--- config.mk ---
export PLATFORM = asap7
export DESIGN_NAME = mem_cmd_master
export DESIGN_NICKNAME = d
export VERILOG_FILES = /design/src/rtl/mem_cmd_pkg.sv /design/src/rtl/mem_cmd_merge.sv /design/src/rtl/mem_cmd_master.sv
export SDC_FILE = /design/constraint.sdc
export NUM_CORES = 1
export LEC_CHECK = 0
export ABC_AREA = 0
export BUFFER_PORTS_ARGS = -buffer_cell BUFx2_ASAP7_75t_R
export CORE_MARGIN = 2
export CORE_UTILIZATION = 35
export CORNER = WC
export DETAILED_ROUTE_END_ITERATION = 7
export GPL_TIMING_DRIVEN = 0
export PLACE_DENSITY = 0.67
export SLEW_MARGIN = 20
export SYNTH_ARGS = -nofsm -noshare
export SYNTH_HDL_FRONTEND = slang
export SYNTH_SLANG_ARGS = --single-unit
--- constraint.sdc ---
# times in ps, capacitances in fF
create_clock -name clk_i -period 420 [get_ports clk_i]
set_input_delay 84 -clock clk_i [delete_from_list [all_inputs] [get_ports clk_i]]
set_output_delay 84 -clock clk_i [all_outputs]
set_load 0.5 [all_outputs]
--- src/rtl/mem_cmd_pkg.sv ---
// Shared types, defaults and helpers for the memory command master.
package mem_cmd_pkg;

    typedef enum logic [2:0] {
        IDLE   = 3'd0,
        RD_CMD = 3'd1,
        RD_CAP = 3'd2,
        WR_CMD = 3'd3,
        RESP   = 3'd4
    } state_t;

    localparam logic [31:0] DEF_BASE_ADDR  = 32'h4000_0000;
    localparam int          DEF_DATA_WIDTH = 32;
    localparam int          DEF_ADDR_WIDTH = 32;

    // An address belongs to the region when every base bit is also set in it.
    function automatic logic addr_in_region(input logic [63:0] addr,
                                            input logic [63:0] base);
        return (addr & base) == base;
    endfunction

    // Byte-wise merge of a default-width word: strobed bytes come from new_word.
    function automatic logic [DEF_DATA_WIDTH-1:0] byte_merge(
        input logic [DEF_DATA_WIDTH-1:0]   old_word,
        input logic [DEF_DATA_WIDTH-1:0]   new_word,
        input logic [DEF_DATA_WIDTH/8-1:0] strb
    );
        logic [DEF_DATA_WIDTH-1:0] result;
        result = old_word;
        for (int b = 0; b < DEF_DATA_WIDTH / 8; b++) begin
            if (strb[b]) begin
                result[b*8 +: 8] = new_word[b*8 +: 8];
            end
        end
        return result;
    endfunction

endpackage

--- src/rtl/mem_cmd_merge.sv ---
// Combinational byte merge: each strobed byte is taken from new_data,
// every other byte keeps old_data. Width-generic so cache fill logic can reuse it.
module mem_cmd_merge #(
    parameter int DATA_WIDTH = 32
) (
    input  logic [DATA_WIDTH-1:0]   old_data,
    input  logic [DATA_WIDTH-1:0]   new_data,
    input  logic [DATA_WIDTH/8-1:0] strb,
    output logic [DATA_WIDTH-1:0]   merged
);

    localparam int DATA_BYTES = DATA_WIDTH / 8;

    for (genvar gi = 0; gi < DATA_BYTES; gi++) begin : g_byte
        assign merged[gi*8 +: 8] = strb[gi] ? new_data[gi*8 +: 8] : old_data[gi*8 +: 8];
    end

endmodule

--- src/rtl/mem_cmd_master.sv ---
// Core-side request/response port to a single-cycle cmd/rd_data memory.
// Partial-strobe writes are turned into read-modify-write sequences because
// the memory has no byte mask. One request is in flight at a time.
module mem_cmd_master
    import mem_cmd_pkg::*;
#(
    parameter int                    DATA_WIDTH = DEF_DATA_WIDTH,
    parameter int                    ADDR_WIDTH = DEF_ADDR_WIDTH,
    parameter logic [ADDR_WIDTH-1:0] BASE_ADDR  = ADDR_WIDTH'(DEF_BASE_ADDR)
) (
    input  logic                      clk_i,
    input  logic                      rst_i,

    input  logic                      req_valid_i,
    output logic                      req_ready_o,
    input  logic [ADDR_WIDTH-1:0]     req_addr_i,
    input  logic                      req_wr_i,
    input  logic [DATA_WIDTH-1:0]     req_wdata_i,
    input  logic [DATA_WIDTH/8-1:0]   req_strb_i,

    output logic                      resp_valid_o,
    input  logic                      resp_ready_i,
    output logic [DATA_WIDTH-1:0]     resp_rdata_o,
    output logic                      resp_err_o,

    output logic [ADDR_WIDTH-1:0]     cmd_addr_o,
    output logic                      cmd_valid_o,
    output logic                      wr_enable_o,
    output logic [DATA_WIDTH-1:0]     wr_data_o,
    input  logic [DATA_WIDTH-1:0]     rd_data_i
);

    localparam int DATA_BYTES = DATA_WIDTH / 8;
    localparam int BYTE_BITS  = $clog2(DATA_BYTES);
    localparam logic [ADDR_WIDTH-1:0] LOW_MASK = ADDR_WIDTH'((1 << BYTE_BITS) - 1);

    state_t state_reg, state_next;

    // Latched request and response payload
    logic [ADDR_WIDTH-1:0] addr_reg,  addr_next;
    logic                  wr_reg,    wr_next;
    logic [DATA_BYTES-1:0] strb_reg,  strb_next;
    logic [DATA_WIDTH-1:0] word_reg,  word_next;
    logic [DATA_WIDTH-1:0] rdata_reg, rdata_next;
    logic                  err_reg,   err_next;

    // Registered command/response strobes
    logic                  cmd_valid_reg,  cmd_valid_next;
    logic                  wr_enable_reg,  wr_enable_next;
    logic [DATA_WIDTH-1:0] wr_data_reg,    wr_data_next;
    logic                  resp_valid_reg, resp_valid_next;

    logic                  in_region;
    logic                  strb_full;
    logic                  strb_none;
    logic                  accept;
    logic [DATA_WIDTH-1:0] merged_word;

    assign in_region = addr_in_region(64'(req_addr_i), 64'(BASE_ADDR));
    assign strb_full = &req_strb_i;
    assign strb_none = ~|req_strb_i;
    assign accept    = (state_reg == IDLE) && req_valid_i;

    // Old memory word comes straight from rd_data_i; only consumed in RD_CAP.
    mem_cmd_merge #(
        .DATA_WIDTH (DATA_WIDTH)
    ) u_merge (
        .old_data (rd_data_i),
        .new_data (word_reg),
        .strb     (strb_reg),
        .merged   (merged_word)
    );

    // State register
    always_ff @(posedge clk_i) begin
        if (rst_i) begin
            state_reg <= IDLE;
        end else begin
            state_reg <= state_next;
        end
    end

    // Next-state decode
    always_comb begin
        state_next = state_reg;
        case (state_reg)
            IDLE: begin
                if (req_valid_i) begin
                    if (!in_region) begin
                        state_next = RESP;
                    end else if (req_wr_i && strb_none) begin
                        state_next = RESP;
                    end else if (req_wr_i && strb_full) begin
                        state_next = WR_CMD;
                    end else begin
                        state_next = RD_CMD;
                    end
                end
            end
            RD_CMD:  state_next = RD_CAP;
            RD_CAP:  state_next = wr_reg ? WR_CMD : RESP;
            WR_CMD:  state_next = RESP;
            RESP:    state_next = resp_ready_i ? IDLE : RESP;
            default: state_next = IDLE;
        endcase
    end

    // Request latch and data capture; rd_data_i is only looked at in RD_CAP
    always_comb begin
        addr_next  = addr_reg;
        wr_next    = wr_reg;
        strb_next  = strb_reg;
        word_next  = word_reg;
        rdata_next = rdata_reg;
        err_next   = err_reg;
        if (accept) begin
            addr_next  = req_addr_i & ~LOW_MASK;
            wr_next    = req_wr_i;
            strb_next  = req_strb_i;
            word_next  = req_wdata_i;
            rdata_next = '0;
            err_next   = !in_region;
        end else if (state_reg == RD_CAP) begin
            if (wr_reg) begin
                word_next = merged_word;
            end else begin
                rdata_next = rd_data_i;
            end
        end
    end

    // Output decode from the upcoming state so the outputs can be registered
    always_comb begin
        cmd_valid_next  = (state_next == RD_CMD) || (state_next == WR_CMD);
        wr_enable_next  = (state_next == WR_CMD);
        wr_data_next    = (state_next == WR_CMD) ? word_next : '0;
        resp_valid_next = (state_next == RESP);
    end

    // Datapath and output registers
    always_ff @(posedge clk_i) begin
        if (rst_i) begin
            addr_reg       <= '0;
            wr_reg         <= 1'b0;
            strb_reg       <= '0;
            word_reg       <= '0;
            rdata_reg      <= '0;
            err_reg        <= 1'b0;
            cmd_valid_reg  <= 1'b0;
            wr_enable_reg  <= 1'b0;
            wr_data_reg    <= '0;
            resp_valid_reg <= 1'b0;
        end else begin
            addr_reg       <= addr_next;
            wr_reg         <= wr_next;
            strb_reg       <= strb_next;
            word_reg       <= word_next;
            rdata_reg      <= rdata_next;
            err_reg        <= err_next;
            cmd_valid_reg  <= cmd_valid_next;
            wr_enable_reg  <= wr_enable_next;
            wr_data_reg    <= wr_data_next;
            resp_valid_reg <= resp_valid_next;
        end
    end

    assign req_ready_o  = (state_reg == IDLE);
    assign resp_valid_o = resp_valid_reg;
    assign resp_rdata_o = rdata_reg;
    assign resp_err_o   = err_reg;
    assign cmd_addr_o   = addr_reg;
    assign cmd_valid_o  = cmd_valid_reg;
    assign wr_enable_o  = wr_enable_reg;
    assign wr_data_o    = wr_data_reg;

endmodule

==> results of run 1 <==
[worst max-delay path: cells and delay by family, from the launching register on]
family / cells / cell delay, ps
buf+inv: 6 / 184
compound gates: 1 / 41
simple gates: 2 / 79
flops: 1 / 79
[power by group]
group	leakage (nW)	internal [W]	total [W]	switching [W]
clock	119	0.000220	0.000338	0.000118
combinational	1110	0.000104	0.000180	0.0000749
sequential	363	0.000335	0.000342	0.00000702
total	1590	0.000658	0.000859	0.000199
[worst paths after layout]
path | from | cells after the start | slack [ps] | endpoint
setup reg to reg | state_reg[2] | 9 | 11 | resp_rdata_o[5]
hold / removal | rst_i | 3 | 15 | state_reg[2]
setup / recovery | state_reg[2] | 9 | 11 | resp_rdata_o[5]
hold reg to reg | cmd_addr_o[30] | 2 | 104 | cmd_addr_o[30]
[metal layers]
layer,vias to the layer above,part of all wire [%]
M7,-,0
M6,0,0
M5,2,8.3
M4,142,13
M3,392,40
M2,3319,39
M1,2720,-
[final cells by class]
class | count | area (um2) | share of cell area, %
Tie cell | 2 | 0.0875 | 0.0755
Buffer | 120 | 9.81 | 8.46
Tap cell | 118 | 3.44 | 2.97
Clock inverter | 2 | 0.175 | 0.151
Inverter | 138 | 6.07 | 5.23
Multi-Input combinational cell | 324 | 35.7 | 30.8
Sequential cell | 136 | 39.7 | 34.2
Timing Repair Buffer | 209 | 15.3 | 13.2
Clock buffer | 28 | 5.66 | 4.88
[cell families after synthesis]
logic type | synth area share, %
AND/OR/NAND/NOR | 21.8
AO/OA/AOI/OAI | 17.2
other | 0.0479
buffers and inverters | 17.5
flip-flops | 43.4
[timing repair]
action / CTS / global route
setup buffers: 3 / 4
hold buffers: 1 / 0
resized for setup: 0 / 2
gates cloned: 0 / 0
setup endpoints to repair: 13 / 21
hold endpoints to repair: 2 / 0
pin swaps: 1 / 1
[Yosys cell counts, drive strengths merged, types with 3 or more instances]
cell / instances / area, um2
INV: 138 / 6.07
DFFHQN: 136 / 39.7
BUF: 121 / 9.96
OR2: 68 / 5.95
OA211: 67 / 7.81
NAND2: 37 / 3.30
AND3: 34 / 3.12
OR4: 33 / 3.37
AND2: 32 / 2.80
OA221: 30 / 7.00
AND4: 9 / 0.919
OA21: 4 / 0.408
AO21: 3 / 0.262
NOR2: 3 / 0.262
[through the flow]
| stage | TNS [ps] | hold WS [ps] | instance area [um2] |
|---|---|---|---|
| final | 0 | 14.5 | 116 |
| after global placement | -54.8 | 103 | 109 |
| after floorplan | 0 | 75.3 | 91.4 |
| after CTS | 0 | 7.06 | 116 |
| after global routing | -0.826 | 10.9 | 116 |
| after detailed placement | -82.0 | 102 | 109 |
==> results.txt, run 1 <==
* Antenna fix cells: 0
- Count of final hold-check violations: 0
- The max-slew violation count is 0.
* Fill cells: 1356
- After detailed routing, the average wire length per cell comes to 2.18 um.
* Number of I/O port buffers: 201
- Die X: 20.2 um
- 206 I/O pins were placed.
* CP peak stage delay: 79 ps
- On the final layout, the worst clock skew is 7.52 ps.
- Final Non-Filler Cells: 1077
* Kind of end point of the critical path: register
- Hold crit path type: input port to register
- Detailed placement finished with a half-perimeter wire length of 1.86 mm.
- Post-synthesis cell area: 91.4 um2
* Number of placed cells counting well taps: 1040
* Synth-to-layout area growth: 26.9%
* Slew of the pin with the lowest slew margin: 119 ps
- The worst setup path is launched from a register.
* M4 usage in global routing: 4.64%
- Setup repair after global routing could not meet its margin everywhere.
- Post-CTS clock slew at the launch and capture registers of the worst setup and hold paths: 22 ps
- For this run the aggregate overflow at the end of global routing stands at 0.
- The first global-routing pass estimated 3.47 mm of wire.
* Fraction of registers with async set/reset: 0%
- Yosys reg bits: 136
- The floorplan has 59 rows.
- Highest-count cells in the layout ignoring fill and taps: BUFx2_ASAP7_75t_R (305), INVx1_ASAP7_75t_R (136), DFFHQNx1_ASAP7_75t_R (136)
* Post-synthesis average cell area: 0.127 um2
- Sink count of the clock tree: 136
* DRC marker count from the first detailed-route iteration: 95
- Dividing total power by cell area gives a power density of 7410 mW/mm2.
- The critical path in this run is classified as register to register.
- For this run, design rule violations remaining after detail routing come to 0.
* Tmin final: 409 ps
- Worst EP arrival: 510 ps
* Number of vias in the routed layout: 6575
- Clock latency on the worst-skew pair, taken at its later pin, is 122 ps.
* Routed length on M2: 915 um
- The via count of the first global-routing pass came to 6142.
* Clock root buffer: BUFx4_ASAP7_75t_R
- Before CTS, the worst setup slack after placement is -7.94 ps.
* Critical path's most frequent cell: BUFx6f_ASAP7_75t_R
* Leak Pwr: 1590 nW
* Combined global-route utilization of all metal layers: 6.86%
- The core region is 256 um2.
- In the synthesized netlist, the number of instances is 720.
* Pin count of the biggest net entering global routing: 17
- The most used flip-flop cell after synthesis is DFFHQNx1_ASAP7_75t_R.
- Most common cell after layout, fill and taps aside: BUFx2_ASAP7_75t_R
- Number of H-tree levels: 4
* Starting Density: 35.6%
- Cts bufs inserted: 17
- The worst pin sits at a relative slew slack of 62.7%.
- Setup slack closes at 10.6 ps.
* Max capacitance violation total: 0
* Crit path required time: 521 ps
* Number of buffers on the longest clock path: 2
* CP max stage cell: DFFHQNx1_ASAP7_75t_R
- M2 routing resource usage after global routing: 14.3%
* Run status: completed
- WL final: 2.35 mm
* Area enclosed by the die boundary: 406 um2
* Final critical-path share of the clock period: 97.5%
* Most used routing layer in global routing: M2
* Final setup violation count: 0
* M3 usage: 11.6%
- Number of vias per cell: 6.10
- Total design power: 0.000859 W
- DIE HEIGHT: 20.2 um
- Crit Path Max Fanout: 10
* Finished Core Util: 45.2%
- Achievable Freq: 2440 MHz
- Clock tree from TritonCTS: done
- Yosys warnings: 1
- IR analysis of the VDD net gives a maximum drop of 0.00237 V.
* Synth unique cells: 26
* Share of cells above drive strength 1: 60.0%
* Layout net count: 1053
* Routed wire length on M4: 307 um
- The count of nets left with antenna violations once routing finished came out at 0.
* Routed length on M3: 929 um
- Critical path, cell by cell: BUFx6f -> BUFx3 -> INVx2 -> OR4x1 -> BUFx6f -> BUFx6f -> NAND2x1 -> OA211x2 -> BUFx2
- For this run, the register share of the synthesized area comes to 43.4%.
- Pre-antenna DRT Iters: 3
- Routability-driven placement finished with a final weighted congestion of 0.538.
Note: power is estimated with default switching activity, not from simulation.
==> run 2: changes to the inputs <==
PLACE_DENSITY = unset   (was 0.67)
SYNTH_HIERARCHICAL = 1   (was unset)
SYNTH_MINIMUM_KEEP_SIZE = 0   (was unset)
==> run 2 against run 1 <==
  * The run now ends with negative setup slack unresolved
  * Via count up 23%
  * Critical path depth fell by 2
  * Flip-flop and latch count is the same
  * Wire length is 26% higher
  * Power increased by 4.1%
  * Count of clock-buffer cells in the layout grew 2
  * Sequential share of layout area decreased by 3.3 points
  * Final cell count increased by 10%
  * Clock power increased by 9.2%
  * Maximum frequency down 4.3%
  * Die area is 9.0% higher
  * Largest cell class is now multi-input combinational cells
==> results.txt, run 2 <==
* WL final: 2.97 mm (was 2.35 mm)
- The largest clock skew in the final design came to 7.01 ps (was 7.52 ps).
- Synthesized instance count: 825 (was 720)
- The vias per cell was 6.83 (was 6.10).
- The number of sinks on the clock net was 136 (unchanged).
- R2r startpoint: state_reg[0] (was state_reg[2])
- The full die area came to 443 um2 (was 406 um2).
- Kind of critical path: register to register (unchanged)
- The number of nets in the finished design came to 1158 (was 1053).
- Count of final hold-check violations: 0 (unchanged)
- The worst reg-to-reg path cell count came to 7 (was 9).
- Routed length per placed instance: 2.50 um (was 2.18 um)
- Most frequent cells after synthesis: DFFHQNx1_ASAP7_75t_R (136), INVx1_ASAP7_75t_R (136), BUFx2_ASAP7_75t_R (108), OA211x2_ASAP7_75t_R (98), OR2x2_ASAP7_75t_R (65) (was DFFHQNx1_ASAP7_75t_R (136), INVx1_ASAP7_75t_R (136), BUFx2_ASAP7_75t_R (95), OR2x2_ASAP7_75t_R (68), OA211x2_ASAP7_75t_R (67))
* Post-route cell area: 128 um2 (was 116 um2)
* Slew of the pin with the lowest slew margin: 113 ps (was 119 ps)
* Highest-count cells in the layout ignoring fill and taps: BUFx2_ASAP7_75t_R (297), DFFHQNx1_ASAP7_75t_R (136), INVx1_ASAP7_75t_R (131) (was BUFx2_ASAP7_75t_R (305), INVx1_ASAP7_75t_R (136), DFFHQNx1_ASAP7_75t_R (136))
* Number of vias in the routed layout: 8119 (was 6575)
- Antenna fix cells: 0 (unchanged)
- Run status: complete, but fails checks (was completed).
- Final critical-path share of the clock period: 102% (was 97.5%)
- The fraction of registers with async set/reset was 0% (unchanged).
- Combined global-route utilization of all metal layers: 7.79% (was 6.86%)
* Fin. max-slew vios: 0 (unchanged)
- The placed instance area came to 120 um2 (was 109 um2).
- Proportion of netlist area held by the largest area contributor: 39.0% (was 43.4%)
- Remaining Overflow, GRT: 0 (unchanged)
- Top cells by area, synth: DFFHQNx1_ASAP7_75t_R (39%), OA211x2_ASAP7_75t_R (11%), BUFx2_ASAP7_75t_R (7.7%), INVx1_ASAP7_75t_R (5.8%), OR2x2_ASAP7_75t_R (5.6%) (was DFFHQNx1_ASAP7_75t_R (43%), OA211x2_ASAP7_75t_R (8.6%), OA221x2_ASAP7_75t_R (7.7%), BUFx2_ASAP7_75t_R (7.6%), INVx1_ASAP7_75t_R (6.5%))
- The deepest level of the CTS H-tree came to 4 (unchanged).
* Setup TNS: -205 ps (was 0 ps)
- The buffer type at the clock tree root is BUFx4_ASAP7_75t_R (unchanged).
- Hold crit path type: input port to register (unchanged)
- The global placement routability congestion came to 0.571 (was 0.538).
- Detailed-placement wirelength estimate: 2.22 mm (was 1.86 mm)
* Post-synthesis average cell area: 0.123 um2 (was 0.127 um2)
* Synth-to-layout area growth: 26.0% (was 26.9%)
- The post-layout total power came to 0.000895 W (was 0.000859 W).
- The signal arrival time at the worst endpoint is 544 ps (was 510 ps).
* Worst hold slack across all endpoints: 10.0 ps (was 14.5 ps)
* Drc violations: 0 (unchanged)
- First-pass GRT wire length: 4.22 mm (was 3.47 mm)
- Setup repair after global routing missed its margin: true (unchanged).
- The via count of the first global-routing pass is 7357 (was 6142).
- The number of ports placed on the die boundary came to 206 (unchanged).
- The achievable frequency was 2340 MHz (was 2440 MHz).
- Leak Pwr: 1850 nW (was 1590 nW)
* Violated checks: negative setup slack
* Fill cells: 1538 (was 1356)
* Crit Path Max Fanout: 10 (unchanged)
* Pin count of the biggest net entering global routing: 17 (unchanged)
- Row count: 62 (was 59)
* Max capacitance violation total: 0 (unchanged)
* Sequential element share of the synthesized area: 39.0% (was 43.4%)
* PD cells: 6980 mW/mm2 (was 7410 mW/mm2)
- Critical Path Start: state_reg[0] (was state_reg[2])
- Core Region: 284 um2 (was 256 um2)
- Share of cells above drive strength 1: 64.3% (was 60.0%)
* Post-synthesis cell area: 102 um2 (was 91.4 um2)
- The die boundary width came to 21.0 um (was 20.2 um).
- Worst slew margin relative to its limit: 64.8% (was 62.7%)
- Yosys reg bits: 136 (unchanged)
* Critical R2R Capture: word_reg[23] (was resp_rdata_o[5])
- The latest clock arrival within the worst-skew pair is 123 ps (was 122 ps).
- The die outline height is 21.0 um (was 20.2 um).
* Worst-case register-to-register setup slack: -8 ps (was 11 ps)
* Synth unique cells: 29 (was 26)
- Clock tree from TritonCTS: done (unchanged)
- Starting Density: 35.8% (was 35.6%)
* Number of I/O port buffers: 201 (unchanged)
- The number of buffers added by the clock tree synthesis step is 17 (unchanged).
- The clock-pin slew reported for the worst setup and hold paths after clock tree synthesis came to 22 ps (about the same).
- The buffer levels on the longest clock path came to 2 (unchanged).
* Top FF cell, synth: DFFHQNx1_ASAP7_75t_R (unchanged)
* Final setup violation count: 62 (was 0)
- DRC marker count from the first detailed-route iteration: 252 (was 95)
- Timing endpoint of the critical path: word_reg[23] (was resp_rdata_o[5])
- Kind of end point of the critical path: register (unchanged)
- Yosys warnings: 33 (was 1)
- The data required time of the critical path is 536 ps (was 521 ps).
* Pre-antenna DRT Iters: 4 (was 3)
- The residual antenna-violating net count after detailed routing is 0 (unchanged).
- The peak ir drop on the vdd network was 0.00270 V (was 0.00237 V).
* Worst Setup Slack, final: -7.65 ps (was 10.6 ps)
- Most common cell after layout, fill and taps aside: BUFx2_ASAP7_75t_R (unchanged)
- The post-route minimum period is 428 ps (was 409 ps).
- Type of origin of the critical path: register (unchanged)
- The largest area contributor in the netlist is DFFHQNx1_ASAP7_75t_R (unchanged).
-- run 2: where the power goes --
group          switching (W)  internal, W
registers         0.00000531     0.000328
logic              0.0000821     0.000108
clock network       0.000119     0.000251
total               0.000206     0.000687
-- run 2: cell type report --
cell class	count	area, um2	share of cell area, %
flip-flops and latches	136	39.7	30.9
tie cells	2	0.0875	0.0682
multi-input cells	385	41.4	32.3
clock buffers	30	6.43	5.02
inverters	142	6.39	4.98
plain buffers	134	12.7	9.87
repair buffers	235	17.9	14.0
well taps	124	3.62	2.82
-- run 2: per-stage QoR --
step	setup slack [ps]	utilization, %	instances
3_3_place_gp	-54.4	42.3	1151
2_1_floorplan	21.3	-	826
4_1_cts	-6.74	44.9	1189
3_5_place_dp	-52.2	42.3	1151
5_1_grt	-17.9	45.2	1188
6_report	-7.65	45.2	1188
-- run 2: repair_timing --
item | CTS | global route
hold buffers | 1 | 0
gates resized for setup | 31 | 34
pin swaps | 17 | 14
cloned | 1 | 7
endpoints found under the hold margin | 1 | 0
endpoints found under the setup margin | 92 | 102
setup buffers | 15 | 12
-- run 2: metal layers --
| layer | wire [um] | part of all wire [%] | vias up | GRT usage [%] |
|---|---|---|---|---|
| M6 | 0 | 0 | 0 | 0 |
| M5 | 182 | 6.1 | 2 | 3.27 |
| M2 | 1140 | 38 | 4283 | 16.4 |
| M4 | 390 | 13 | 138 | 4.95 |
| M1 | - | - | 3183 | - |
| M3 | 1250 | 42 | 513 | 13.9 |
| M7 | 0 | 0 | - | 0 |
-- run 2: how the worst min path moves through the flow --
| stage | from | depth (start not counted) | endpoint | slack, ps |
|---|---|---|---|---|
| after floorplan | rst_i | 1 | resp_err_o | 77 |
| final | rst_i | 3 | resp_err_o | 10 |
| after global routing | req_wdata_i[8] | 2 | word_reg[8] | 4 |
| after CTS | rst_i | 3 | resp_err_o | 3 |
| after detailed placement | resp_err_o | 1 | resp_err_o | 87 |
| after global placement | resp_err_o | 1 | resp_err_o | 86 |
-- run 2: critical path, stage by stage, from the launching register on --
cell and delay, ps:
DFFHQNx1_ASAP7_75t_R 89, BUFx2_ASAP7_75t_R 41, INVx2_ASAP7_75t_R 19, OR4x2_ASAP7_75t_R 91, BUFx6f_ASAP7_75t_R 43, AO221x1_ASAP7_75t_R 51, OA211x2_ASAP7_75t_R 59, BUFx6f_ASAP7_75t_R 27
-- run 2: cells by family (layout without fill, tap and decap cells) --
| kind of cell | after synthesis | count (layout) | synth area share [%] |
|---|---|---|---|
| buffers and inverters | 304 | 541 | 20.5 |
| AOI/OAI and AO/OA | 203 | 203 | 23.2 |
| and+or+nand+nor | 181 | 182 | 17.2 |
| DFF | 136 | 136 | 39.0 |
| other | 1 | 2 | 0.0430 |
==> run 3: changes to the inputs <==
CELL_PAD_IN_SITES_DETAIL_PLACEMENT = 1   (was unset)
CELL_PAD_IN_SITES_GLOBAL_PLACEMENT = 1   (was unset)
CORE_UTILIZATION = 42   (was 35)
PLACE_DENSITY_LB_ADDON = 0.1   (was unset)
TNS_END_PERCENT = 20   (was unset)
==> run 3 against run 2 <==
  * Final cell count about the same
  * Flip-flop and latch count did not move
  * The flow still finishes with violations (negative setup slack)
  * First-iteration DRC count decreased by 21%
  * Sequential power barely moved
  * Non-clock buffer count up 7
  * Cell area increased by 0.47%
  * Wire length down 4.2%
  * Count of clock-buffer cells in the layout down 4
  * Critical endpoint is now word_reg[12]
  * Via count grew 0.52%
  * Sequential share of layout area is 0.14 points lower
  * Global-route usage grew 0.92 points
  * Largest power group unchanged
  * Combinational power about the same
  * Critical path type unchanged
==> results.txt, run 3 (synthesis gave the netlist of run 2 again) <==
* Run status: complete, but fails checks (unchanged)
* Violated checks: negative setup slack (unchanged)
- The post-route DRC violation count came to 0 (unchanged).
* Maximum vdd ir drop: 0.00298 V (was 0.00270 V)
- Top Ports: 206 (unchanged)
- Achievable Freq: 2340 MHz (about the same)
- The normalized max-slew margin was 63.5% (was 64.8%).
- Routed wire length on M4: 331 um (was 390 um)
- The fraction of layout cells with a size suffix above 1 came to 64.6% (was 64.3%).
- The sum of routed wire segments on M2 was 1.15 mm (was 1.14 mm).
- The slew at the pin closest to its max-slew limit was 117 ps (was 113 ps).
* Most common cell after layout, fill and taps aside: BUFx2_ASAP7_75t_R (unchanged)
- Routed length per placed instance: 2.39 um (was 2.50 um)
- The clock-pin slew reported for the worst setup and hold paths after clock tree synthesis was 23 ps (was 22 ps).
* Kind of critical path: register to register (unchanged)
* Placement-stage cell area: 120 um2 (about the same)
- Crit path required time: 535 ps (was 536 ps)
* Row count: 57 (was 62)
* Layout net count: 1165 (was 1158)
- Tmin final: 428 ps (about the same)
- The sum of net half-perimeters after detailed placement is 2.17 mm (was 2.22 mm).
* Kind of end point of the critical path: register (unchanged)
- The buffer levels on the longest clock path is 2 (unchanged).
* Area enclosed by the die boundary: 383 um2 (was 443 um2)
- Post-Route Skew: 7.33 ps (was 7.01 ps)
- Number of antenna-violating nets in the routed design: 0 (unchanged)
* Core Region: 239 um2 (was 284 um2)
- Leak Pwr: 1880 nW (was 1850 nW)
- The first-iteration detailed-routing DRC count was 200 (was 252).
- The die outline height came to 19.6 um (was 21.0 um).
- Final critical-path share of the clock period: 102% (about the same)
* Final setup violation count: 52 (was 62)
- The M3 wirelength from detailed routing came to 1.18 mm (was 1.25 mm).
- The number of sinks on the clock net was 136 (unchanged).
* Fin. max-slew vios: 0 (unchanged)
- Pin count of the biggest net entering global routing: 17 (unchanged)
- The buffer type at the clock tree root is BUFx4_ASAP7_75t_R (unchanged).
- Clock tree from TritonCTS: done (unchanged)
- Max capacitance violation total: 0 (unchanged)
* Cts bufs inserted: 17 (unchanged)
- The maximum fanout along the worst path was 10 (unchanged).
- The count of buffers inserted at the top-level ports was 201 (unchanged).
- The die boundary width came to 19.6 um (was 21.0 um).
- The overall overflow remaining after global route came to 0 (unchanged).
- The antenna cell count came to 0 (unchanged).
- Hold crit path type: input port to register (unchanged)
- Highest-count cells in the layout ignoring fill and taps: BUFx2_ASAP7_75t_R (303), DFFHQNx1_ASAP7_75t_R (136), INVx1_ASAP7_75t_R (130) (was BUFx2_ASAP7_75t_R (297), DFFHQNx1_ASAP7_75t_R (136), INVx1_ASAP7_75t_R (131))
* Type of origin of the critical path: register (unchanged)
- The vias per cell came to 6.88 (was 6.83).
- The number of hold violations in the final report was 0 (unchanged).
* Combined global-route utilization of all metal layers: 8.70% (was 7.79%)
* Synth-to-layout area growth: 26.6% (was 26.0%)
- The starting utilization of the core area came to 42.6% (was 35.8%).
- The detailed-routing iteration count for the pre-antenna-repair pass came to 4 (unchanged).
- The pre-CTS setup slack is -46.1 ps (was -52.2 ps).
* First-pass GRT wire length: 4.25 mm (was 4.22 mm)
- Vias in the first global route: 7619 (was 7357)
- Post-route cell area: 129 um2 (was 128 um2)
- The latest clock arrival within the worst-skew pair came to 123 ps (about the same).
- Setup repair after global routing missed its margin: true (unchanged)
- Number of vias in the routed layout: 8161 (was 8119)
- Routability congestion estimate from global placement: 0.560 (was 0.571)
- Worst EP arrival: 543 ps (was 544 ps)
- The detailed-route wire length was 2.84 mm (was 2.97 mm).
* Worst Setup Slack, final: -7.51 ps (was -7.65 ps)
- PD cells: 7100 mW/mm2 (was 6980 mW/mm2)
- Number of H-tree levels: 4 (unchanged)
[run 3: per-stage QoR]
step	total power [W]	util, %	instances	hold slack, ps	TNS, ps
floorplan	0.000482	-	826	77.0	0
global placement	0.000528	50.2	1141	86.9	-2231
detailed placement	0.000528	50.2	1141	88.1	-2231
CTS	0.000916	53.6	1181	1.83	-432
global route	0.000938	54.0	1187	6.78	-571
finish	0.000914	54.0	1187	11.6	-181
[run 3: report_power, final]
part           leakage, nW  internal [W]  switching, W
clock network          142      0.000254      0.000134
logic                 1380      0.000109     0.0000813
registers              363      0.000328    0.00000555
total                 1880      0.000691      0.000221
[run 3: worst max-delay path, cell delays in order, from the launching register on]
cell,delay (ps)
DFFHQNx1_ASAP7_75t_R,98
BUFx3_ASAP7_75t_R,41
INVx3_ASAP7_75t_R,12
OR4x2_ASAP7_75t_R,87
BUFx6f_ASAP7_75t_R,43
AO221x1_ASAP7_75t_R,51
OA211x2_ASAP7_75t_R,59
BUFx6f_ASAP7_75t_R,27
[run 3: routing by layer]
layer	vias up	GRT usage, %	part of all wire (%)
M7	-	0	0
M6	0	0	0
M5	2	3.77	6.4
M4	134	4.37	12
M3	496	15.5	42
M2	4330	19.3	40
M1	3199	-	-
[run 3: layout make-up]
| class | instances | area (um2) |
|---|---|---|
| timing repair buffer | 214 | 15.7 |
| tie | 2 | 0.0875 |
| multi-input combinational | 385 | 41.4 |
| inverter | 142 | 6.40 |
| fill | 1774 | 110 |
| clock inverter | 6 | 0.627 |
| sequential | 136 | 39.7 |
| buffer | 162 | 15.4 |
| tap | 114 | 3.32 |
| clock buffer | 26 | 6.20 |
[run 3: worst paths after layout]
path	slack, ps	start	end	depth (start not counted)
setup / recovery	-8	state_reg[2]	word_reg[12]	7
hold reg to reg	92	resp_err_o	resp_err_o	1
hold / removal	12	req_addr_i[30]	resp_err_o	3
setup reg to reg	-8	state_reg[2]	word_reg[12]	7
[run 3: timing repair]
action,4_1_cts,5_1_grt
hold endpoints to repair,1,1
resized for setup,23,21
setup endpoints to repair,93,99
cloned,1,0
hold buffers,1,1
setup buffers,6,5
pin swaps,3,4
